This run uses the IHP SG13G2 PDK with a modified .lib file. The gates' delay, capacitance and power values were changed, so the results differ from those of the original IHP SG13G2. The other PDK files (.lef, .gds, wire RC) are unchanged.

File: config.mk
export PLATFORM = ihp-sg13g2
export DESIGN_NAME = fetch_pc_gen_flat
export DESIGN_NICKNAME = d
export VERILOG_FILES = /design/src/rtl/fetch_pc_gen_pkg.sv /design/src/rtl/fetch_pc_gen_if.sv /design/src/rtl/fetch_pc_gen_branch_predecode.sv /design/src/rtl/fetch_pc_gen.sv /design/src/flat_wrapper.sv
export SDC_FILE = /design/constraint.sdc
export NUM_CORES = 1
export LEC_CHECK = 0
export BUFFER_PORTS_ARGS = -buffer_cell sg13g2_buf_2
export CAP_MARGIN = 30
export CELL_PAD_IN_SITES_DETAIL_PLACEMENT = 1
export CELL_PAD_IN_SITES_GLOBAL_PLACEMENT = 1
export CORE_MARGIN = 22
export CORE_UTILIZATION = 48
export CTS_BUF_LIST = sg13g2_buf_4
export CTS_CLUSTER_SIZE = 7
export DETAILED_ROUTE_END_ITERATION = 8
export LIB_FILES = /design/modified/sg13g2_stdcell_typ_1p20V_25C.lib
export PLACE_DENSITY = 0.95
export SLEW_MARGIN = 25
export SYNTH_ARGS = -nofsm -noshare
export SYNTH_HDL_FRONTEND = slang
export SYNTH_SLANG_ARGS = --single-unit
File: constraint.sdc
create_clock -name clk -period 6.1 [get_ports clk]
set_input_delay 1.525 -clock clk [delete_from_list [all_inputs] [get_ports clk]]
set_output_delay 1.525 -clock clk [all_outputs]
set_load 0.01 [all_outputs]
File: src/rtl/fetch_pc_gen_pkg.sv
// Shared constants and types for the fetch PC generator: opcodes, widths, fetch FSM states.
package fetch_pc_gen_pkg;
  localparam int unsigned ADDR_W       = 32;
  localparam int unsigned BHT_LR_WIDTH = 8;

  localparam logic [6:0] OPC_BRANCH = 7'b1100011;
  localparam logic [6:0] OPC_JAL    = 7'b1101111;
  localparam logic [6:0] OPC_JALR   = 7'b1100111;

  typedef enum logic [1:0] {
    ST_REQ,
    ST_WAIT,
    ST_HOLD,
    ST_DISCARD
  } fetch_state_e;
endpackage

File: src/rtl/fetch_pc_gen_if.sv
// Fetch-side bundle: i-cache request/response, BHT lookup, instruction-queue push, ROB flush, global enable.
interface fetch_pc_gen_if #(
  parameter int unsigned ADDR_W    = fetch_pc_gen_pkg::ADDR_W,
  parameter int unsigned BHT_IDX_W = fetch_pc_gen_pkg::BHT_LR_WIDTH
);
  logic                 rdy;
  logic                 fetch_req;
  logic [ADDR_W-1:0]    fetch_addr;
  logic                 fetch_valid;
  logic [31:0]          fetch_inst;
  logic [BHT_IDX_W-1:0] bht_id;
  logic                 bht_get;
  logic                 iq_full;
  logic                 iq_push;
  logic [31:0]          iq_inst;
  logic [ADDR_W-1:0]    iq_pc;
  logic                 iq_pred_taken;
  logic [ADDR_W-1:0]    iq_pred_pc;
  logic [BHT_IDX_W-1:0] iq_bht_idx;
  logic                 flush;
  logic [ADDR_W-1:0]    flush_pc;

  modport master (
    input  rdy, fetch_valid, fetch_inst, bht_get, iq_full, flush, flush_pc,
    output fetch_req, fetch_addr, bht_id, iq_push, iq_inst, iq_pc,
           iq_pred_taken, iq_pred_pc, iq_bht_idx
  );

  modport slave (
    output rdy, fetch_valid, fetch_inst, bht_get, iq_full, flush, flush_pc,
    input  fetch_req, fetch_addr, bht_id, iq_push, iq_inst, iq_pc,
           iq_pred_taken, iq_pred_pc, iq_bht_idx
  );
endinterface

File: src/rtl/fetch_pc_gen_branch_predecode.sv
// Combinational predecode of one fetched word: direction guess and predicted next PC.
module fetch_pc_gen_branch_predecode #(
  parameter int unsigned ADDR_W = 32
) (
  input  logic [31:0]       i_inst,
  input  logic [ADDR_W-1:0] i_pc,
  input  logic              i_bht_get,
  output logic              o_taken,
  output logic [ADDR_W-1:0] o_pred_pc
);
  import fetch_pc_gen_pkg::*;

  logic [12:0]       w_imm_b;
  logic [20:0]       w_imm_j;
  logic [ADDR_W-1:0] w_off_b;
  logic [ADDR_W-1:0] w_off_j;

  assign w_imm_b = {i_inst[31], i_inst[7], i_inst[30:25], i_inst[11:8], 1'b0};
  assign w_imm_j = {i_inst[31], i_inst[19:12], i_inst[20], i_inst[30:21], 1'b0};
  assign w_off_b = {{(ADDR_W-13){w_imm_b[12]}}, w_imm_b};
  assign w_off_j = {{(ADDR_W-21){w_imm_j[20]}}, w_imm_j};

  // JALR target depends on a register value, so it is predicted as fall-through.
  always_comb begin
    o_taken   = 1'b0;
    o_pred_pc = i_pc + ADDR_W'(4);
    case (i_inst[6:0])
      OPC_BRANCH: begin
        if (i_bht_get) begin
          o_taken   = 1'b1;
          o_pred_pc = i_pc + w_off_b;
        end
      end
      OPC_JAL: begin
        o_taken   = 1'b1;
        o_pred_pc = i_pc + w_off_j;
      end
      OPC_JALR: begin
        o_taken   = 1'b0;
        o_pred_pc = i_pc + ADDR_W'(4);
      end
      default: ;
    endcase
  end
endmodule

File: src/rtl/fetch_pc_gen.sv
// Fetch-stage PC generator: one i-cache request per instruction, predecode, push to the
// instruction queue and redirect to the predicted PC; ROB flushes restart at flush_pc.
module fetch_pc_gen #(
  parameter int unsigned       ADDR_W    = fetch_pc_gen_pkg::ADDR_W,
  parameter int unsigned       BHT_IDX_W = fetch_pc_gen_pkg::BHT_LR_WIDTH,
  parameter logic [ADDR_W-1:0] RESET_PC  = '0
) (
  input logic             clk,
  input logic             rst,
  fetch_pc_gen_if.master  bus
);
  import fetch_pc_gen_pkg::*;

  fetch_state_e      r_state;
  fetch_state_e      w_state_nx;
  logic [ADDR_W-1:0] r_pc;
  logic [ADDR_W-1:0] w_pc_nx;
  logic [ADDR_W-1:0] r_hold_pc;
  logic [31:0]       r_inst;
  logic              r_hold_valid;
  logic              r_last_taken;
  logic [ADDR_W-1:0] r_last_pred_pc;
  logic              w_taken;
  logic [ADDR_W-1:0] w_pred_pc;
  logic              w_in_hold;
  logic              w_latch;
  logic              w_push;
  logic              w_fetch_req;

  fetch_pc_gen_branch_predecode #(.ADDR_W(ADDR_W)) u_predecode (
    .i_inst    (r_inst),
    .i_pc      (r_hold_pc),
    .i_bht_get (bus.bht_get),
    .o_taken   (w_taken),
    .o_pred_pc (w_pred_pc)
  );

  assign w_in_hold = (r_state == ST_HOLD);

  always_comb begin
    w_state_nx  = r_state;
    w_pc_nx     = r_pc;
    w_latch     = 1'b0;
    w_push      = 1'b0;
    w_fetch_req = 1'b0;
    if (bus.rdy && !rst) begin
      case (r_state)
        ST_REQ: begin
          w_fetch_req = 1'b1;
          w_state_nx  = ST_WAIT;
        end
        ST_WAIT: begin
          if (bus.fetch_valid) begin
            w_latch    = 1'b1;
            w_state_nx = ST_HOLD;
          end
        end
        ST_HOLD: begin
          if (r_hold_valid && !bus.iq_full) begin
            w_push     = 1'b1;
            w_pc_nx    = w_pred_pc;
            w_state_nx = ST_REQ;
          end
        end
        ST_DISCARD: begin
          if (bus.fetch_valid) w_state_nx = ST_REQ;
        end
        default: w_state_nx = ST_REQ;
      endcase
      // Flush wins over everything above. A request already in flight (WAIT/DISCARD with no
      // response this cycle) must still be drained, so those paths park in DISCARD; a response
      // arriving alongside the flush retires that request and fetch can restart immediately.
      if (bus.flush) begin
        w_pc_nx = bus.flush_pc;
        w_latch = 1'b0;
        w_push  = 1'b0;
        if ((r_state == ST_WAIT || r_state == ST_DISCARD) && !bus.fetch_valid)
          w_state_nx = ST_DISCARD;
        else
          w_state_nx = ST_REQ;
      end
    end
  end

  always_ff @(posedge clk) begin
    if (rst) begin
      r_state        <= ST_REQ;
      r_pc           <= RESET_PC;
      r_hold_pc      <= '0;
      r_inst         <= '0;
      r_hold_valid   <= 1'b0;
      r_last_taken   <= 1'b0;
      r_last_pred_pc <= '0;
    end else begin
      r_state <= w_state_nx;
      r_pc    <= w_pc_nx;
      if (w_latch) begin
        r_inst       <= bus.fetch_inst;
        r_hold_pc    <= r_pc;
        r_hold_valid <= 1'b1;
      end else if (w_push || (bus.rdy && bus.flush)) begin
        r_hold_valid <= 1'b0;
      end
      if (bus.rdy && w_in_hold) begin
        r_last_taken   <= w_taken;
        r_last_pred_pc <= w_pred_pc;
      end
    end
  end

  assign bus.fetch_req     = w_fetch_req;
  assign bus.fetch_addr    = r_pc;
  assign bus.bht_id        = r_hold_pc[BHT_IDX_W+1:2];
  assign bus.iq_push       = w_push;
  assign bus.iq_inst       = r_inst;
  assign bus.iq_pc         = r_hold_pc;
  assign bus.iq_pred_taken = w_in_hold ? w_taken : r_last_taken;
  assign bus.iq_pred_pc    = w_in_hold ? w_pred_pc : r_last_pred_pc;
  assign bus.iq_bht_idx    = r_hold_pc[BHT_IDX_W+1:2];
endmodule

File: src/flat_wrapper.sv
// flat-port wrapper written by rule: the top's interface ports become plain ports
module fetch_pc_gen_flat import fetch_pc_gen_pkg::*;
#(
  parameter int unsigned       ADDR_W    = fetch_pc_gen_pkg::ADDR_W,
  parameter int unsigned       BHT_IDX_W = fetch_pc_gen_pkg::BHT_LR_WIDTH,
  parameter logic [ADDR_W-1:0] RESET_PC  = '0
)
  (clk, rst, bus_rdy, bus_fetch_valid, bus_fetch_inst, bus_bht_get, bus_iq_full, bus_flush, bus_flush_pc, bus_fetch_req, bus_fetch_addr, bus_bht_id, bus_iq_push, bus_iq_inst, bus_iq_pc, bus_iq_pred_taken, bus_iq_pred_pc, bus_iq_bht_idx);
  fetch_pc_gen_if #(.ADDR_W(ADDR_W), .BHT_IDX_W(BHT_IDX_W)) bus_i ();
  input logic clk;
  input logic rst;
  input wire logic [$bits(bus_i.rdy)-1:0] bus_rdy;
  input wire logic [$bits(bus_i.fetch_valid)-1:0] bus_fetch_valid;
  input wire logic [$bits(bus_i.fetch_inst)-1:0] bus_fetch_inst;
  input wire logic [$bits(bus_i.bht_get)-1:0] bus_bht_get;
  input wire logic [$bits(bus_i.iq_full)-1:0] bus_iq_full;
  input wire logic [$bits(bus_i.flush)-1:0] bus_flush;
  input wire logic [$bits(bus_i.flush_pc)-1:0] bus_flush_pc;
  output wire logic [$bits(bus_i.fetch_req)-1:0] bus_fetch_req;
  output wire logic [$bits(bus_i.fetch_addr)-1:0] bus_fetch_addr;
  output wire logic [$bits(bus_i.bht_id)-1:0] bus_bht_id;
  output wire logic [$bits(bus_i.iq_push)-1:0] bus_iq_push;
  output wire logic [$bits(bus_i.iq_inst)-1:0] bus_iq_inst;
  output wire logic [$bits(bus_i.iq_pc)-1:0] bus_iq_pc;
  output wire logic [$bits(bus_i.iq_pred_taken)-1:0] bus_iq_pred_taken;
  output wire logic [$bits(bus_i.iq_pred_pc)-1:0] bus_iq_pred_pc;
  output wire logic [$bits(bus_i.iq_bht_idx)-1:0] bus_iq_bht_idx;
  assign bus_i.rdy = bus_rdy;
  assign bus_i.fetch_valid = bus_fetch_valid;
  assign bus_i.fetch_inst = bus_fetch_inst;
  assign bus_i.bht_get = bus_bht_get;
  assign bus_i.iq_full = bus_iq_full;
  assign bus_i.flush = bus_flush;
  assign bus_i.flush_pc = bus_flush_pc;
  assign bus_fetch_req = bus_i.fetch_req;
  assign bus_fetch_addr = bus_i.fetch_addr;
  assign bus_bht_id = bus_i.bht_id;
  assign bus_iq_push = bus_i.iq_push;
  assign bus_iq_inst = bus_i.iq_inst;
  assign bus_iq_pc = bus_i.iq_pc;
  assign bus_iq_pred_taken = bus_i.iq_pred_taken;
  assign bus_iq_pred_pc = bus_i.iq_pred_pc;
  assign bus_iq_bht_idx = bus_i.iq_bht_idx;
  fetch_pc_gen #(.ADDR_W(ADDR_W), .BHT_IDX_W(BHT_IDX_W), .RESET_PC(RESET_PC)) u_core (.clk(clk), .rst(rst), .bus(bus_i));
endmodule
File: ihp-sg13g2_excerpts/config.mk
# Some lines of ihp-sg13g2/config.mk
# The design's config.mk overrides what is set with ?=.
export DONT_USE_CELLS += \
sg13g2_lgcp_1 \
sg13g2_sighold \
sg13g2_slgcp_1 \
sg13g2_dfrbp_2
export IO_PLACER_V ?= Metal2
export IO_PLACER_H ?= Metal3
export CORE_MARGIN ?= 17.5
export PLACE_DENSITY ?= 0.65
export MIN_ROUTING_LAYER    ?= Metal2
export MAX_ROUTING_LAYER    ?= Metal5
File: ihp-sg13g2_excerpts/tech.lef
# Some lines of ihp-sg13g2/lef/sg13g2_tech.lef
LAYER Metal2
  TYPE ROUTING ;
  DIRECTION VERTICAL ;
  PITCH 0.48 ;
  WIDTH 0.20 ;
END Metal2
LAYER Metal3
  TYPE ROUTING ;
  DIRECTION HORIZONTAL ;
  PITCH 0.42 ;
  WIDTH 0.20 ;
END Metal3
LAYER Metal4
  TYPE ROUTING ;
  DIRECTION VERTICAL ;
  PITCH 0.48 ;
  WIDTH 0.20 ;
END Metal4
LAYER Metal5
  TYPE ROUTING ;
  DIRECTION HORIZONTAL ;
  PITCH 0.42 ;
  WIDTH 0.20 ;
END Metal5
# Some lines of ihp-sg13g2/lef/sg13g2_stdcell.lef
SITE CoreSite
  CLASS CORE ;
  SIZE 0.48 BY 3.78 ;
END CoreSite
File: ihp-sg13g2_excerpts/setRC.tcl
# Some lines of ihp-sg13g2/setRC.tcl
# kohm/um and pF/um, for estimates until the routed wires are extracted.
set_layer_rc -layer Metal2 -resistance 2.53519E-03 -capacitance 1.69121E-04
set_layer_rc -layer Metal3 -resistance 1.54329E-03 -capacitance 1.82832E-04
set_layer_rc -layer Metal4 -resistance 6.31424E-04 -capacitance 1.66454E-04
set_layer_rc -layer Metal5 -resistance 6.84051E-04 -capacitance 8.57431E-05
set_wire_rc -signal -resistance 2.07259E-03 -capacitance 1.73072E-04
set_wire_rc -clock -resistance 2.48603E-03 -capacitance 1.44812E-04
File: ihp-sg13g2_excerpts/modified/cells.lib
/* Modified .lib (not the original IHP SG13G2 values) */
/* Excerpt of the modified library that the flow read. It holds, for a selection of cell families,
   the type with the most instances after synthesis (run 1). It also covers part of the worst setup
   path after synthesis (run 1). Delay tables are given for some arcs of that path, cut to the rows
   and columns near its slews and loads. Where several tables fit an arc's edges, the slowest sets
   its delay; tables that set no delay on this path are left out. Further tables are examples, with
   their first few index points only. Everything else is left out. */
/* /design/modified/sg13g2_stdcell_typ_1p20V_25C.lib (modified) */
library (sg13g2_stdcell_typ_1p20V_25C) {
  delay_model : table_lookup;
  capacitive_load_unit (1,pf);
  leakage_power_unit : "1pW";
  time_unit : "1ns";
  voltage_unit : "1V";
  nom_voltage : 1.2;
  power_lut_template (POWER_7x7ds1) {
    variable_1 : input_transition_time;
    variable_2 : total_output_net_capacitance;
  }
  lu_table_template (TIMING_DELAY_7x7ds1) {
    variable_1 : input_net_transition;
    variable_2 : total_output_net_capacitance;
  }
  power_lut_template (passive_POWER_7x1ds1) {
    variable_1 : input_transition_time;
  }
  cell (sg13g2_a21oi_1) {
    area : 9.072;
    cell_leakage_power : 124.78;
    pin (Y) {
      direction : "output";
      function : "!((A1*A2)+B1)";
    }
    pin (A1) {
      direction : "input";
      capacitance : 0.0029235;
    }
    pin (A2) {
      direction : "input";
      capacitance : 0.00295801;
    }
    pin (B1) {
      direction : "input";
      capacitance : 0.00279194;
    }
  }
  cell (sg13g2_a221oi_1) {
    area : 14.5152;
    pin (Y) {
      direction : "output";
      function : "!((A1*A2)+(B1*B2)+C1)";
      timing () {
        related_pin : "A1";
        timing_sense : negative_unate;
        timing_type : combinational;
        when : "(A2 * !B1 * !B2 * !C1)";
        cell_fall (TIMING_DELAY_7x7ds1) {
          index_1 ("0.174, 0.3294");
          index_2 ("0.001, 0.0234");
          values ( \
            "0.115071, 0.238982", \
            "0.151733, 0.303359" \
          );
        }
      }
    }
    pin (A1) {
      direction : "input";
      capacitance : 0.00287755;
    }
    pin (A2) {
      direction : "input";
      capacitance : 0.0029124;
    }
    pin (B1) {
      direction : "input";
      capacitance : 0.00283679;
    }
    pin (B2) {
      direction : "input";
      capacitance : 0.00292997;
    }
    pin (C1) {
      direction : "input";
      capacitance : 0.00277022;
    }
  }
  cell (sg13g2_and2_1) {
    area : 9.072;
    cell_leakage_power : 232.561;
    pin (X) {
      direction : "output";
      function : "(A*B)";
      timing () {
        related_pin : "A";
        timing_sense : positive_unate;
        timing_type : combinational;
        cell_fall (TIMING_DELAY_7x7ds1) {
          index_1 ("0.0966, 0.174");
          index_2 ("0.001, 0.0234");
          values ( \
            "0.0989313, 0.161974", \
            "0.121938, 0.186744" \
          );
        }
      }
    }
    pin (A) {
      direction : "input";
      capacitance : 0.00223745;
    }
    pin (B) {
      direction : "input";
      capacitance : 0.00223179;
    }
  }
  cell (sg13g2_buf_1) {
    area : 7.2576;
    cell_leakage_power : 217.324;
    pin (X) {
      direction : "output";
      function : "A";
      timing () {
        related_pin : "A";
        timing_sense : positive_unate;
        timing_type : combinational;
        cell_rise (TIMING_DELAY_7x7ds1) {
          index_1 ("0.0186, 0.0966, 0.174, 0.3294, 0.6408");
          index_2 ("0.0234, 0.039");
          values ( \
            "0.177585, 0.244692", \
            "0.229811, 0.297027", \
            "0.263, 0.330088", \
            "0.312164, 0.379126", \
            "0.383472, 0.44986" \
          );
        }
      }
    }
    pin (A) {
      direction : "input";
      capacitance : 0.00215022;
    }
  }
  cell (sg13g2_dfrbpq_1) {
    area : 48.9888;
    cell_leakage_power : 939.349;
    pin (Q) {
      direction : "output";
      function : "IQ";
      timing () {
        related_pin : "CLK";
        timing_sense : non_unate;
        timing_type : rising_edge;
        cell_rise (TIMING_DELAY_7x7ds1) {
          index_1 ("0.0186, 0.0966, 0.174");
          index_2 ("0.001, 0.0234, 0.039");
          values ( \
            "0.187574, 0.265867, 0.317846", \
            "0.23266, 0.311642, 0.363761", \
            "0.263462, 0.3423, 0.394405" \
          );
        }
      }
    }
    pin (CLK) {
      direction : "input";
      capacitance : 0.00326822;
      internal_power () {
        rise_power (passive_POWER_7x1ds1) {
          index_1 ("0.0186, 0.0966");
          values ( \
            "0.0109363, 0.0105539" \
          );
        }
      }
    }
    pin (D) {
      direction : "input";
      capacitance : 0.00167515;
    }
    pin (RESET_B) {
      direction : "input";
      capacitance : 0.00600226;
    }
    ff (IQ,IQN) {
      clear : "RESET_B'";
      clocked_on : "CLK";
      next_state : "D";
    }
  }
  cell (sg13g2_inv_1) {
    area : 5.4432;
    cell_leakage_power : 63.0032;
    pin (Y) {
      direction : "output";
      function : "!(A)";
      timing () {
        related_pin : "A";
        timing_sense : negative_unate;
        timing_type : combinational;
        cell_rise (TIMING_DELAY_7x7ds1) {
          index_1 ("0.0186, 0.0966, 0.174");
          index_2 ("0.001, 0.0234, 0.039");
          values ( \
            "0.0302301, 0.124798, 0.188361", \
            "0.0585551, 0.187247, 0.253343", \
            "0.0727052, 0.236714, 0.310518" \
          );
        }
      }
    }
    pin (A) {
      direction : "input";
      capacitance : 0.00289612;
    }
  }
  cell (sg13g2_mux2_1) {
    area : 18.144;
    cell_leakage_power : 468.044;
    pin (X) {
      direction : "output";
      function : "(!S*A0)+(S*A1)";
      timing () {
        related_pin : "A0";
        timing_sense : positive_unate;
        timing_type : combinational;
        cell_rise (TIMING_DELAY_7x7ds1) {
          index_1 ("0.0186, 0.0966");
          index_2 ("0.001, 0.0234, 0.039");
          values ( \
            "0.0676534, 0.128128, 0.16614", \
            "0.0980647, 0.158824, 0.196918" \
          );
        }
      }
    }
    pin (A0) {
      direction : "input";
      capacitance : 0.00233566;
    }
    pin (A1) {
      direction : "input";
      capacitance : 0.00242307;
    }
    pin (S) {
      direction : "input";
      capacitance : 0.00424226;
    }
  }
  cell (sg13g2_nand2_1) {
    area : 7.2576;
    cell_leakage_power : 150.304;
    pin (Y) {
      direction : "output";
      function : "!(A*B)";
      timing () {
        related_pin : "A";
        timing_sense : negative_unate;
        timing_type : combinational;
        cell_rise (TIMING_DELAY_7x7ds1) {
          index_1 ("0.0186, 0.0966, 0.174");
          index_2 ("0.001, 0.0234, 0.039");
          values ( \
            "0.0218093, 0.0833859, 0.124892", \
            "0.0419574, 0.124332, 0.167319", \
            "0.0520121, 0.156776, 0.204897" \
          );
        }
      }
      internal_power () {
        related_pin : "B";
        rise_power (POWER_7x7ds1) {
          index_1 ("0.0186, 0.0966, 0.174");
          index_2 ("0.001, 0.0234, 0.039");
          values ( \
            "0.00201406, 0.00216639, 0.00214091", \
            "0.00185655, 0.00202584, 0.0020312", \
            "0.00197667, 0.00196217, 0.00200048" \
          );
        }
      }
    }
    pin (A) {
      direction : "input";
      capacitance : 0.0024819;
    }
    pin (B) {
      direction : "input";
      capacitance : 0.00256118;
    }
  }
  cell (sg13g2_nor2_1) {
    area : 7.2576;
    cell_leakage_power : 124.385;
    pin (Y) {
      direction : "output";
      function : "!(A+B)";
      timing () {
        related_pin : "B";
        timing_sense : negative_unate;
        timing_type : combinational;
        cell_rise (TIMING_DELAY_7x7ds1) {
          index_1 ("0.0186, 0.0966");
          index_2 ("0.001, 0.0234, 0.039");
          values ( \
            "0.0318993, 0.151096, 0.232179", \
            "0.0524865, 0.182869, 0.264043" \
          );
        }
      }
    }
    pin (A) {
      direction : "input";
      capacitance : 0.00291905;
    }
    pin (B) {
      direction : "input";
      capacitance : 0.0028023;
    }
  }
  cell (sg13g2_o21ai_1) {
    area : 9.072;
    cell_leakage_power : 141.837;
    pin (Y) {
      direction : "output";
      function : "!((A1+A2)*B1)";
      timing () {
        related_pin : "A2";
        timing_sense : negative_unate;
        timing_type : combinational;
        cell_rise (TIMING_DELAY_7x7ds1) {
          index_1 ("0.0186, 0.0966");
          index_2 ("0.001, 0.0234, 0.039");
          values ( \
            "0.0777835, 0.287764, 0.430569", \
            "0.116904, 0.335149, 0.478422" \
          );
        }
      }
      internal_power () {
        related_pin : "B1";
        rise_power (POWER_7x7ds1) {
          index_1 ("0.0186, 0.0966");
          index_2 ("0.001, 0.0234, 0.039");
          values ( \
            "0.00260647, 0.00339688, 0.00338515", \
            "0.00237043, 0.00303362, 0.0030936" \
          );
        }
      }
    }
    pin (A1) {
      direction : "input";
      capacitance : 0.00310183;
    }
    pin (A2) {
      direction : "input";
      capacitance : 0.00307335;
    }
    pin (B1) {
      direction : "input";
      capacitance : 0.00295286;
    }
  }
  cell (sg13g2_or2_1) {
    area : 9.072;
    cell_leakage_power : 194.173;
    pin (X) {
      direction : "output";
      function : "(A+B)";
      timing () {
        related_pin : "A";
        timing_sense : positive_unate;
        timing_type : combinational;
        cell_rise (TIMING_DELAY_7x7ds1) {
          index_1 ("0.0186, 0.0966, 0.174");
          index_2 ("0.001, 0.0234");
          values ( \
            "0.0670764, 0.145586", \
            "0.111301, 0.190433", \
            "0.139821, 0.219988" \
          );
        }
      }
    }
    pin (A) {
      direction : "input";
      capacitance : 0.00204906;
    }
    pin (B) {
      direction : "input";
      capacitance : 0.00190661;
    }
  }
  cell (sg13g2_tiehi) {
    area : 7.2576;
    cell_leakage_power : 64.4534;
    pin (L_HI) {
      direction : "output";
      function : "1";
    }
  }
  cell (sg13g2_xnor2_1) {
    area : 14.5152;
    cell_leakage_power : 249.302;
    pin (Y) {
      direction : "output";
      function : "!(A^B)";
      timing () {
        related_pin : "A";
        timing_sense : non_unate;
        timing_type : combinational;
        cell_rise (TIMING_DELAY_7x7ds1) {
          index_1 ("0.0186, 0.0966");
          index_2 ("0.001, 0.0234, 0.039");
          values ( \
            "0.0870338, 0.298264, 0.442155", \
            "0.1311, 0.349733, 0.494206" \
          );
        }
      }
    }
    pin (A) {
      direction : "input";
      capacitance : 0.00528448;
    }
    pin (B) {
      direction : "input";
      capacitance : 0.00478301;
    }
  }
}
(results with the modified .lib)
# Word-level counts from Yosys, hierarchy flattened
# Index checks and enable logic that the tools add are counted.
classes:
  eq_ne: 8
  reduce_logical: 16
  addsub: 3
  mux: 27
ops:
  columns: ["operator", "count"]
  rows:
  - ["$mux W32", 5]
  - ["$add A32 B32 Y32", 2]
  - ["$pmux W32 S2", 1]
  - ["$add A32 B3 Y32 const B", 1]
  - ["$eq A7 B7 Y1 const B", 2]
  - ["$mux W1", 14]
  - ["$mux W2", 5]
  - ["$ne A3 B3 Y1 const B", 3]
  - ["$pmux W2 S4", 1]
  - ["$reduce_bool A2 Y1", 3]
  - ["$logic_and A1 B1 Y1", 5]
  - ["$eq A2 B2 Y1 const B", 2]
  - ["$reduce_and A4 Y1", 1]
  - ["$logic_not A1 Y1", 3]
  - ["$reduce_and A3 Y1", 1]
  - ["$eq A2 B1 Y1 const B", 1]
  - ["$logic_not A2 Y1", 1]
  - ["$logic_or A1 B1 Y1", 2]
  - ["$pmux W1 S2", 1]
word_totals:
  inputBits: 71
  out_inout_bits: 147
  elab_cells: 61
  register_bits: 132

# Longest topological paths before layout
# Gate-level depths: netlist (run 1).
depth:
  depth_word: 9
  mapped_depth: 17
  ltp_nobuf: 11

# Hierarchy
# Synthesis (run 1) repeated with hierarchy kept, for this count alone.
hier_totals:
  hier_cells: 1460
  area_unflattened_um2: 20287.6
by_module_without_submodules:
  columns: ["module", "seq_area_each_um2", "cells_each", "area_each_um2", "instances"]
  rows:
  - ["fetch_pc_gen", 6466.5, 761, 13101.8, 1]
  - ["fetch_pc_gen_branch_predecode", 0.0, 699, 7185.8, 1]

# Least setup slack after synthesis (run 1)
# OpenSTA, ideal clock, no wires.
synth_timing:
  path_kind: "input-to-output"
  startpoint: "input bus_bht_get"
  endpoint: "output bus_iq_pred_pc[27]"
  t_required_ns: 4.575
  path_stages: 10
  slack_ns: 1.554
  t_arrival_ns: 3.021
  n_path_buf: 4
  path_cell_list: "buf_1 -> and2_1 -> buf_1 -> nor2_1 -> buf_1 -> buf_1 -> a221oi_1 -> a221oi_1 -> nor2_1 -> o21ai_1"
synth_via:
  elab_chain_cells: 3
synth_lines:
  columns: ["element", "line", "text"]
  rows:
  - ["from (decl)", "flat_wrapper.sv:15", "input wire logic [$bits(bus_i.bht_get)-1:0] bus_bht_get;"]
  - ["$mux W32", "fetch_pc_gen_branch_predecode.sv:29", "if (i_bht_get) begin"]
  - ["$pmux W32 S2", "fetch_pc_gen_branch_predecode.sv:27", "case (i_inst[6:0])"]
  - ["$mux W32", "fetch_pc_gen.sv:118", "assign bus.iq_pred_pc = w_in_hold ? w_pred_pc : r_last_pred_pc;"]
  - ["to (decl)", "flat_wrapper.sv:26", "output wire logic [$bits(bus_i.iq_pred_pc)-1:0] bus_iq_pred_pc;"]
# Every way passes these cells.

# Worst setup path after layout (run 1)
layout_timing:
  startpoint: "register u_core.r_hold_pc[2] (netlist: u_core.bus.iq_pc[2])"
  endpoint: "output bus_iq_pred_pc[28]"
layout_via:
  elab_chain_cells: 4
  elab_cells_between_ends: 6
  cone_classes: "add/sub: 3; mux: 3"
layout_lines:
  columns: ["element", "line", "text"]
  rows:
  - ["from (decl)", "fetch_pc_gen.sv:18", "logic [ADDR_W-1:0] r_hold_pc;"]
  - ["from (signal assigned)", "fetch_pc_gen.sv:99", "r_hold_pc <= r_pc;"]
  - ["$add A32 B3 Y32 / $add A32 B32 Y32 (equally long branches)", "fetch_pc_gen_branch_predecode.sv:26, fetch_pc_gen_branch_predecode.sv:40, fetch_pc_gen_branch_predecode.sv:31", null]
  - ["$mux W32", "fetch_pc_gen_branch_predecode.sv:29", null]
  - ["$pmux W32 S2 *", "fetch_pc_gen_branch_predecode.sv:27", null]
  - ["$mux W32 *", "fetch_pc_gen.sv:118", null]
# Mark *: on every way between the ends. The rest lies on a longest branch, timed or not.

# Use of the excerpt's cells after synthesis (run 1)
synth_cell_usage:
  columns: ["cell", "count", "area_um2"]
  rows:
  - ["nand2_1", 235, 1705.5]
  - ["o21ai_1", 190, 1723.7]
  - ["dfrbpq_1", 132, 6466.5]
  - ["buf_1", 132, 958.0]
  - ["nor2_1", 120, 870.9]
  - ["a21oi_1", 99, 898.1]
  - ["and2_1", 50, 453.6]
  - ["xnor2_1", 42, 609.6]
  - ["a221oi_1", 34, 493.5]
  - ["inv_1", 34, 185.1]
  - ["mux2_1", 25, 453.6]
  - ["or2_1", 22, 199.6]
  - ["tiehi", 1, 7.3]
  - ["types not in the excerpt (26)", 393, 4592.7]
  - ["all cells", 1509, 19617.7]

# Slew, load and delay along the worst setup path after synthesis (run 1)
# OpenSTA, ideal clock, no wires.
synth_launch:
  path_kind: "input-to-output"
  input_arrival_ns: 1.5250
synth_arcs:
  columns: ["cell", "pins", "edge_in_out", "input_transition_ns", "fanout", "load_cap_pF", "arc_delay_ns", "t_out_ns"]
  rows:
  - ["buf_1", "A to X", "fall to fall", 0.0000, 8, 0.0206, 0.1430, 1.6680]
  - ["and2_1", "A to X", "fall to fall", 0.1100, 1, 0.0021, 0.1061, 1.7740]
  - ["buf_1", "A to X", "fall to fall", 0.0233, 5, 0.0128, 0.1288, 1.9029]
  - ["nor2_1", "B to Y", "fall to rise", 0.0751, 1, 0.0022, 0.0535, 1.9564]
  - ["buf_1", "A to X", "rise to rise", 0.0435, 10, 0.0274, 0.2117, 2.1681]
  - ["buf_1", "A to X", "rise to rise", 0.1849, 10, 0.0280, 0.2860, 2.4541]
  - ["a221oi_1", "A1 to Y", "rise to fall", 0.1894, 1, 0.0029, 0.1293, 2.5834]
  - ["a221oi_1", "A2 to Y", "fall to rise", 0.0986, 2, 0.0058, 0.1980, 2.7813]
  - ["nor2_1", "B to Y", "rise to fall", 0.1476, 2, 0.0058, 0.0635, 2.8448]
  - ["o21ai_1", "A2 to Y", "fall to rise", 0.0442, 1, 0.0100, 0.1760, 3.0208]
synth_path_end:
  t_arrival_ns: 3.0208
  t_required_ns: 4.5750
  slack_ns: 1.5542

(results with the modified .lib)
==> impl_metrics.ini, run 1 <==
[sta]
finalHoldViolations = 0
max_freq_mhz = 179.2
min_period_over_period_pct = 91.49
period_minus_slack_ns = 5.581
setup_viol_count_final = 0
slew_viol_final = 0
relSlewSlack_pct = 78.95
fin_tns_setup_ns = 0
rsz0062_at_grt = no
drv_fanout = 1
finalClockSkew_ns = 0.02766
worstMarginPinSlew_ns = 0.5278
fin_ws_ns = 0.5189

[die]
die_w_um = 246.2
num_rows = 53
die_height_um = 246.2
ios = 218
start_util_pct = 48.46
die-area_um2 = 60600
core_area_um2 = 40480
taps = 0

[power_and_ir_drop]
p_sw_share_pct = 18.04
share_comb_of_total_power_pct = 5.9
powerDensity_nw_per_um2 = 86.79
p_leak_nw = 1243
clockPowerShare_pct = 34.5
internal-power_mw = 1.614
p_seq_share_pct = 59.6
ir_drop_mv = 3.828
p_switching_uw = 355.6

[logic_synthesis]
yosysTopAreaCell = dfrbpq_1
synthMostInstantiatedCell = nand2_1
synth_seq_cells = 132
synth_flop_cell = dfrbpq_1
synthTopCellsByArea = dfrbpq_1, o21ai_1, nand2_1, buf_1, a21oi_1
synth_common_cells = nand2_1, o21ai_1, buf_1, dfrbpq_1, nor2_1
synthesis.area_um2 = 19620
synth-seq-area-share_pct = 32.96
ys_types = 39
yosys_warnings = 1
synth_top_area_share_pct = 32.96
postSynthCellCount = 1509
syn_area_per_cell_um2 = 13.00

[worst_setup_path]
crit_arrival_ns = 4.06
reg2reg_depth = 11
critical_path_class = flop to output pin
cp_slowest_cell = a221oi_1
cp.buffers_inverters = 3
cp-end-kind = output pin
crit_path_max_incr_delay_ns = 0.41
regToRegStartpoint = u_core.bus.iq_inst[31]
cpLargestDelayFamily = compound AO/OA/AOI/OAI gates
start_kind = flop
r2r_setup_slack_ns = 2.58
reg2reg_to = u_core.bus.fetch_addr[31]
crit_path_max_fanout = 8
crit_chain = buf_1 -> a22oi_1 -> or2_1 -> a221oi_1 -> or3_1 -> a21o_1 -> buf_1 -> nand4_1 -> a22oi_1 -> mux2_1 -> a221oi_1 -> o21ai_1 -> buf_2
cp.required_ns = 4.58

[grt]
antenna_found_initial = 0
grt_pass1_vias = 12430
grt_max_degree = 17
track_usage_pct = 13.78
grt_first_pass_wirelength_mm = 96.21
grt_overflow = 0

[cts]
cts_buffers = 49
postCtsHoldBufs = 0
root_buffer = buf_4
clk_path_buf_depth = 3
clock_sinks = 132
cts_tree = built
htreeDepth = 5
clk_pin_slew_worst_paths_ns = 0.06
clkLatencyLatePin_ns = 0.68

[final_layout]
insertedDiodeCount = 0
nets = 1955
synthToLayoutAreaGrowth_pct = 15.76
drive_gt1_share_pct = 15.43
finalInstanceArea_um2 = 22710
final_core_util_pct = 56.10

[drt]
routedWlPerCell_um = 34.33
firstDrtPassIters = 5
post_drt_via_cell_ratio = 6.685
dr.first_iter.drc_count = 1065
post-route-drc-count = 0
postRouteAntennaNets = 0
totalWireLength_mm = 64.75
dr_total_vias = 12610

[hold_path]
holdPathStages = 2
hp-start = u_core.r_last_pred_pc[1]
holdPathEnd = u_core.r_last_pred_pc[1]
holdCritPathClass = flop to flop

[placed_design]
pre_cts_ws_ns = 1.102
dp_hpwl_mm = 50.19
dpl-instance-area_um2 = 21930
place.port_buffers = 217
place_congestion = 0.5774

[run_status]
violations = fanout limit
status = finished, violations left

[run]
cap_viol_max_count = 0
-- power by group through the flow --
stage / Combinational, mW / Sequential (mW) / Clock [mW]
floorplan: 0.0579 / 1.19 / 0
global placement: 0.105 / 1.20 / 0
detailed placement: 0.108 / 1.20 / 0
CTS: 0.111 / 1.17 / 0.679
global route: 0.125 / 1.17 / 0.722
finish: 0.115 / 1.17 / 0.681
-- flip-flops by register name, summed over array words and instances, names as in the netlist --
name / cells
u_core.bus.fetch_addr: 32
u_core.bus.iq_inst: 32
u_core.bus.iq_pc: 32
u_core.r_hold_valid: 1
u_core.r_last_pred_pc: 32
u_core.r_last_taken: 1
u_core.r_state: 2
-- per-stage QoR --
stage | total power, mW | std cells | hold WS (ns)
2_1_floorplan | 1.252 | 1640 | 0.3162
3_3_place_gp | 1.302 | 1832 | 0.3264
3_5_place_dp | 1.305 | 1832 | 0.3366
4_1_cts | 1.965 | 1885 | 0.3579
5_1_grt | 2.021 | 1886 | 0.3704
6_report | 1.971 | 1886 | 0.3559
-- final cells by class --
cell class	count	area, µm²
sequential	132	6467
timing repair buffer	372	3095
clock buffer	53	769.3
fill	3053	17770
tie	132	958.0
multi-input combinational	1163	11240
inverter	34	185.1
-- worst max-delay path by stage --
stage | start | to | slack, ns | cells after the start
after CTS | u_core.bus.iq_pc[2] | bus_iq_pred_pc[26] | 0.36 | 14
after floorplan | bus_bht_get | bus_iq_pred_pc[27] | 1.55 | 10
after global placement | bus_bht_get | bus_iq_pred_pc[1] | 1.21 | 9
final | u_core.bus.iq_pc[2] | bus_iq_pred_pc[28] | 0.52 | 13
after global routing | u_core.bus.iq_pc[2] | bus_iq_pred_pc[30] | 0.13 | 15
after detailed placement | bus_bht_get | bus_iq_pred_pc[1] | 1.10 | 9
-- metal layers --
metal	share of wire [%]	track usage (%)	routed length [µm]
Metal2	48	33.73	30950
Metal3	46	22.10	29620
Metal4	6.3	0.6075	4108
Metal5	0.11	0	70
-- placed cells by master, fill, tap and decap left out, types with 36 or more instances in the layout --
master	n
o21ai_1	190
a21oi_1	99
buf_4	53
dfrbpq_1	132
xnor2_1	42
a21o_1	38
nor2_1	120
and2_1	50
tiehi	132
buf_1	154
a22oi_1	36
nor3_1	64
nand2_1	235
nand3_1	41
buf_2	218
-- cell families after synthesis --
| group | synth area share, % |
|---|---|
| mux | 2.414 |
| xor+xnor | 4.291 |
| buf+inv | 9.730 |
| simple gates | 30.23 |
| flops | 32.96 |
| compound gates | 20.33 |
| other cells | 0.03700 |
-- repair_timing --
item | CTS | global route
endpoints found under the setup margin | 0 | 2
setup buffers | 0 | 1
resized for setup | 0 | 0
-- worst reg2reg max path: stages (launching register included) --
cell,delay (ns)
dfrbpq_1,0.32
buf_1,0.33
buf_1,0.31
buf_1,0.39
xor2_1,0.49
and3_1,0.30
and2_1,0.13
a22oi_1,0.09
mux2_1,0.16
nand4_1,0.27
o21ai_1,0.44
a21oi_1,0.13
Note: power is estimated with default switching activity, not from simulation.
==> run 2: changes to the inputs <==
--- a/config.mk
+++ b/config.mk
@@ -10,12 +10,12 @@
 export CELL_PAD_IN_SITES_DETAIL_PLACEMENT = 1
 export CELL_PAD_IN_SITES_GLOBAL_PLACEMENT = 1
 export CORE_MARGIN = 22
-export CORE_UTILIZATION = 48
+export CORE_UTILIZATION = 30
 export CTS_BUF_LIST = sg13g2_buf_4
 export CTS_CLUSTER_SIZE = 7
 export DETAILED_ROUTE_END_ITERATION = 8
 export LIB_FILES = /design/modified/sg13g2_stdcell_typ_1p20V_25C.lib
-export PLACE_DENSITY = 0.95
+export PLACE_DENSITY = 0.68
 export SLEW_MARGIN = 25
 export SYNTH_ARGS = -nofsm -noshare
 export SYNTH_HDL_FRONTEND = slang
(results with the modified .lib)
==> impl_metrics.ini, run 2 (synthesized netlist as in run 1, its figures left out) <==
[power_and_ir_drop]
p_total_mw = 1.967
p_leak_nw = 2946
ir_drop_mv = 2.901
powerDensity_nw_per_um2 = 86.65

[worst_setup_path]
regToRegStartpoint = u_core.bus.iq_pc[13]
reg2reg_to = u_core.bus.fetch_addr[31]
r2r_setup_slack_ns = 2.60
crit_chain = buf_1 -> xnor2_1 -> nor2_1 -> a221oi_1 -> nor3_1 -> a221oi_1 -> nor2_2 -> xnor2_1 -> nand2_1 -> nand3_1 -> a221oi_1 -> o21ai_1 -> buf_2
crit_path_max_fanout = 7
cp.required_ns = 4.58
reg2reg_depth = 11
cpMostUsedCell = a221oi_1
cp.buffers_inverters = 2
cp_slowest_cell = a221oi_1
crit_arrival_ns = 4.01
start_kind = flop
crit_path_max_incr_delay_ns = 0.43
cpLargestDelayFamily = compound AO/OA/AOI/OAI gates
cp-end-kind = output pin
critical_path_class = flop to output pin

[sta]
worstMarginPinSlew_ns = 0.6123
fin_tns_setup_ns = 0
drv_fanout = 1
relSlewSlack_pct = 75.58
finalHoldViolations = 0
slew_viol_final = 0
period_minus_slack_ns = 5.537
finalClockSkew_ns = 0.02385
rsz0062_at_grt = no
min_period_over_period_pct = 90.78
setup_viol_count_final = 0
max_freq_mhz = 180.6
fin_ws_ns = 0.5627

[grt]
grt_pass1_vias = 12480
grt_max_degree = 17
grt_overflow = 0
track_usage_pct = 9.394
grt_first_pass_wirelength_mm = 95.41
antenna_found_initial = 0

[run_status]
violations = fanout limit
status = finished, violations left

[cts]
cts_resized = 0
post_cts.repair.setup_buffers = 0
postCtsHoldBufs = 0
htreeDepth = 5
cts_buffers = 49
clk_path_buf_depth = 3
root_buffer = buf_4
cts_tree = built
clk_pin_slew_worst_paths_ns = 0.07
clkLatencyLatePin_ns = 0.69
clock_sinks = 132

[die]
die-area_um2 = 89840
die_w_um = 299.7
core_area_um2 = 64670
taps = 0
num_rows = 67
ios = 218
die_height_um = 299.7
start_util_pct = 30.34

[drt]
post_drt_via_cell_ratio = 6.250
post-route-drc-count = 0
dr_total_vias = 11780
postRouteAntennaNets = 0
routedWlPerCell_um = 34.57
dr.first_iter.drc_count = 791
firstDrtPassIters = 5
totalWireLength_mm = 65.17

[placed_design]
pre_cts_ws_ns = 0.9064
dp_hpwl_mm = 54.01
place.port_buffers = 217
place_congestion = 0.5338

[hold_path]
holdCritPathClass = flop to flop
hp-start = u_core.r_last_taken
holdPathEnd = u_core.r_last_taken
holdPathStages = 2

[final_layout]
nets = 1954
seq_area_um2 = 6467
final_common_cell = nand2_1
synthToLayoutAreaGrowth_pct = 15.72
final_core_util_pct = 35.11
fillCellCount = 4965
final_cell_mix = nand2_1, buf_2, o21ai_1
insertedDiodeCount = 0
multiInputGateArea_um2 = 11240
drive_gt1_share_pct = 15.44

[run]
cap_viol_max_count = 0
run 2: cell count changes in the layout (fill, tap and decap cells not counted), sizes merged:
cell | previous run | this run
buf | 425 | 424
run 2: area by class of cell:
class,instances,area share [%]
tie cells,132,4.220
repair buffers,371,13.60
multi-input cells,1163,49.49
clock buffers,53,3.388
inverters,34,0.8152
flip-flops and latches,132,28.48
run 2: worst max-delay path by stage:
stage	start	to	slack [ns]	depth (start not counted)
finish	u_core.bus.iq_pc[8]	bus_iq_pred_pc[13]	0.56	13
global route	u_core.bus.iq_pc[8]	bus_iq_pred_pc[30]	0.20	14
CTS	u_core.bus.iq_pc[8]	bus_iq_pred_pc[30]	0.54	14
detailed placement	bus_bht_get	bus_iq_pred_pc[26]	0.91	12
global placement	bus_bht_get	bus_iq_pred_pc[26]	1.01	12
floorplan	bus_bht_get	bus_iq_pred_pc[27]	1.55	10
run 2: routing by layer:
layer / vias up / wire [µm] / GRT usage, %
Metal1: 5911 / - / -
Metal3: 252 / 30040 / 15.53
Metal4: 0 / 1856 / 0.2109
Metal2: 5618 / 33270 / 22.56
Metal5: - / 0 / 0
run 2: worst register-to-register path, stage delays in order (launching register included):
cell      delay (ns)
dfrbpq_1        0.37
buf_1           0.33
and2_1          0.21
nand4_1         0.33
or3_1           0.34
nor4_1          0.27
nand3_1         0.19
xnor2_1         0.21
a22oi_1         0.12
nand4_1         0.29
o21ai_1         0.52
a21oi_1         0.15
run 2: report_power, final:
group	switching [mW]	internal (mW)
Combinational	0.0657	0.0476
Clock	0.274	0.402
Sequential	0.00954	1.16
Total	0.350	1.61
run 2: stage by stage:
stage / hold WS (ns) / instance area (µm²) / instances
after floorplan: 0.3162 / 20570 / 1640
after global placement: 0.3297 / 21930 / 1832
after detailed placement: 0.3336 / 21930 / 1832
after CTS: 0.3549 / 22700 / 1885
after global routing: 0.3746 / 22700 / 1885
final: 0.3545 / 22700 / 1885
==> run 3: changes to the inputs <==
--- a/config.mk
+++ b/config.mk
@@ -11,11 +11,10 @@
 export CELL_PAD_IN_SITES_GLOBAL_PLACEMENT = 1
 export CORE_MARGIN = 22
 export CORE_UTILIZATION = 30
-export CTS_BUF_LIST = sg13g2_buf_4
 export CTS_CLUSTER_SIZE = 7
 export DETAILED_ROUTE_END_ITERATION = 8
 export LIB_FILES = /design/modified/sg13g2_stdcell_typ_1p20V_25C.lib
-export PLACE_DENSITY = 0.68
+export PLACE_DENSITY = 0.7
 export SLEW_MARGIN = 25
 export SYNTH_ARGS = -nofsm -noshare
 export SYNTH_HDL_FRONTEND = slang
==> constraint.sdc (replaced) <==
create_clock -name clk -period 5 [get_ports clk]
set_input_delay 1.25 -clock clk [delete_from_list [all_inputs] [get_ports clk]]
set_output_delay 1.25 -clock clk [all_outputs]
set_load 0.01 [all_outputs]
(results with the modified .lib)
==> impl_metrics.ini, run 3 (synthesized netlist as in run 1, its figures left out) <==
[final_layout]
nets = 1985
insertedDiodeCount = 0
final_common_cell = nand2_1
instances_no_fill = 1916
drive_gt1_share_pct = 16.23
final_cell_mix = nand2_1, buf_2, o21ai_1
synthToLayoutAreaGrowth_pct = 21.46

[sta]
worstMarginPinSlew_ns = 0.5135
max_freq_mhz = 209.8
slew_viol_final = 0
drv_fanout = 1
finalHoldViolations = 0
finalClockSkew_ns = 0.02268
setup_viol_count_final = 0
relSlewSlack_pct = 79.52
min_period_over_period_pct = 95.34
fin_ws_ns = 0.2328
period_minus_slack_ns = 4.767

[placed_design]
place.port_buffers = 217
place_congestion = 0.5539
dp_hpwl_mm = 54.16
place_inst = 1841
pre_cts_ws_ns = 0.4934

[worst_setup_path]
crit_path_max_fanout = 6
crit_path_max_incr_delay_ns = 0.33
crit_chain = buf_8 -> a22oi_1 -> a221oi_1 -> nor3_1 -> nor4_1 -> nor3_2 -> buf_1 -> nand2_1 -> a21oi_1 -> xor2_1 -> o21ai_1 -> a221oi_1 -> o21ai_1 -> buf_2
cp.required_ns = 3.75
crit_arrival_ns = 3.52
regToRegStartpoint = u_core.bus.iq_inst[28]
cp-end-kind = output pin
crit_start = u_core.bus.iq_pc[2]
r2r_setup_slack_ns = 1.64
cp_slowest_cell = a221oi_1
critical_path_class = flop to output pin
start_kind = flop

[drt]
dr_total_vias = 12030
totalWireLength_mm = 65.64
dr.first_iter.drc_count = 675
metal2Wirelength_mm = 32.79
post_drt_via_cell_ratio = 6.279
postRouteAntennaNets = 0
top_layer_used = Metal5
firstDrtPassIters = 6
wl_metal3_mm = 30.72
metal4RoutedLength_mm = 2.049
post-route-drc-count = 0
routedWlPerCell_um = 34.26

[run_status]
status = finished, violations left
violations = fanout limit

[power_and_ir_drop]
p_leak_nw = 2929
powerDensity_nw_per_um2 = 136.8
ir_drop_mv = 11.97

[grt]
grt_overflow = 0
grt_first_pass_wirelength_mm = 95.36
antenna_found_initial = 0
grt_pass1_vias = 12400
grt_max_degree = 17
track_usage_pct = 9.417

[die]
die-area_um2 = 89840
die_w_um = 299.7
ios = 218
num_rows = 67
start_util_pct = 30.34
die_height_um = 299.7
taps = 0
core_area_um2 = 64670

[cts]
clk_path_buf_depth = 3
clock_sinks = 132
clkLatencyLatePin_ns = 0.64
cts_tree = built
root_buffer = buf_8
clk_pin_slew_worst_paths_ns = 0.04
cts_buffers = 49
postCtsHoldBufs = 0
htreeDepth = 5

[hold_path]
holdCritPathClass = flop to flop
hp-start = u_core.r_last_taken

[run]
cap_viol_max_count = 0
-- run 3: changes by cell type in the layout (fill, tap and decap cells not counted), moves of 4 or more --
cell | previous run | this run
buf_8 | 0 | 37
dfrbpq_2 | 0 | 4
dfrbpq_1 | 132 | 128
buf_16 | 0 | 16
buf_2 | 218 | 227
buf_4 | 53 | 4
buf_1 | 153 | 171
-- run 3: path summary, 6_finish.rpt --
check                                    to  cells after the start
setup / recovery         bus_iq_pred_pc[13]                     14
hold / removal          u_core.r_last_taken                      2
setup reg to reg  u_core.bus.fetch_addr[31]                     12
hold reg to reg         u_core.r_last_taken                      2
-- run 3: layer usage --
layer | vias to the layer above | global-route usage, %
Metal5 | - | 0
Metal4 | 6 | 0.2109
Metal3 | 301 | 15.92
Metal2 | 5751 | 22.17
Metal1 | 5973 | -
-- run 3: cell type report --
cell class / count / area, µm²
Tie cell: 132 / 958.0
Inverter: 34 / 186.9
Clock buffer: 53 / 1562
Sequential cell: 132 / 6474
Fill cell: 4893 / 40840
Multi-Input combinational cell: 1163 / 11250
Timing Repair Buffer: 402 / 3395
-- run 3: critical path, delay by kind of cell (launching register included) --
family	cells	cell delay, ns
flip-flops	1	0.28
AO/OA/AOI/OAI	6	1.14
buffers and inverters	3	0.57
XOR/XNOR	1	0.32
AND/OR/NAND/NOR	4	0.59
-- run 3: through the flow --
step	hold WS, ns	area (µm²)	power [mW]	utilization, %	setup TNS (ns)
final	0.3534	23830	3.259	36.84	0
after global placement	0.3277	22010	1.594	34.03	0
after detailed placement	0.3374	22010	1.597	34.03	0
after CTS	0.3511	23570	3.271	36.45	0
after floorplan	0.3162	20570	1.528	-	0
after global routing	0.3681	23830	3.349	36.84	-0.07121
-- run 3: report_power, final --
| group | switching (mW) | total (mW) | internal, mW |
|---|---|---|---|
| clock network | 0.424 | 1.68 | 1.25 |
| logic | 0.0787 | 0.138 | 0.0587 |
| registers | 0.0118 | 1.44 | 1.43 |
| total | 0.514 | 3.26 | 2.74 |
-- run 3: repair_timing --
item	4_1_cts	5_1_grt
setup endpoints to repair	3	16
endpoints found under the hold margin	0	0
setup buffers	1	21
resized for setup	0	20
pin swaps	2	17
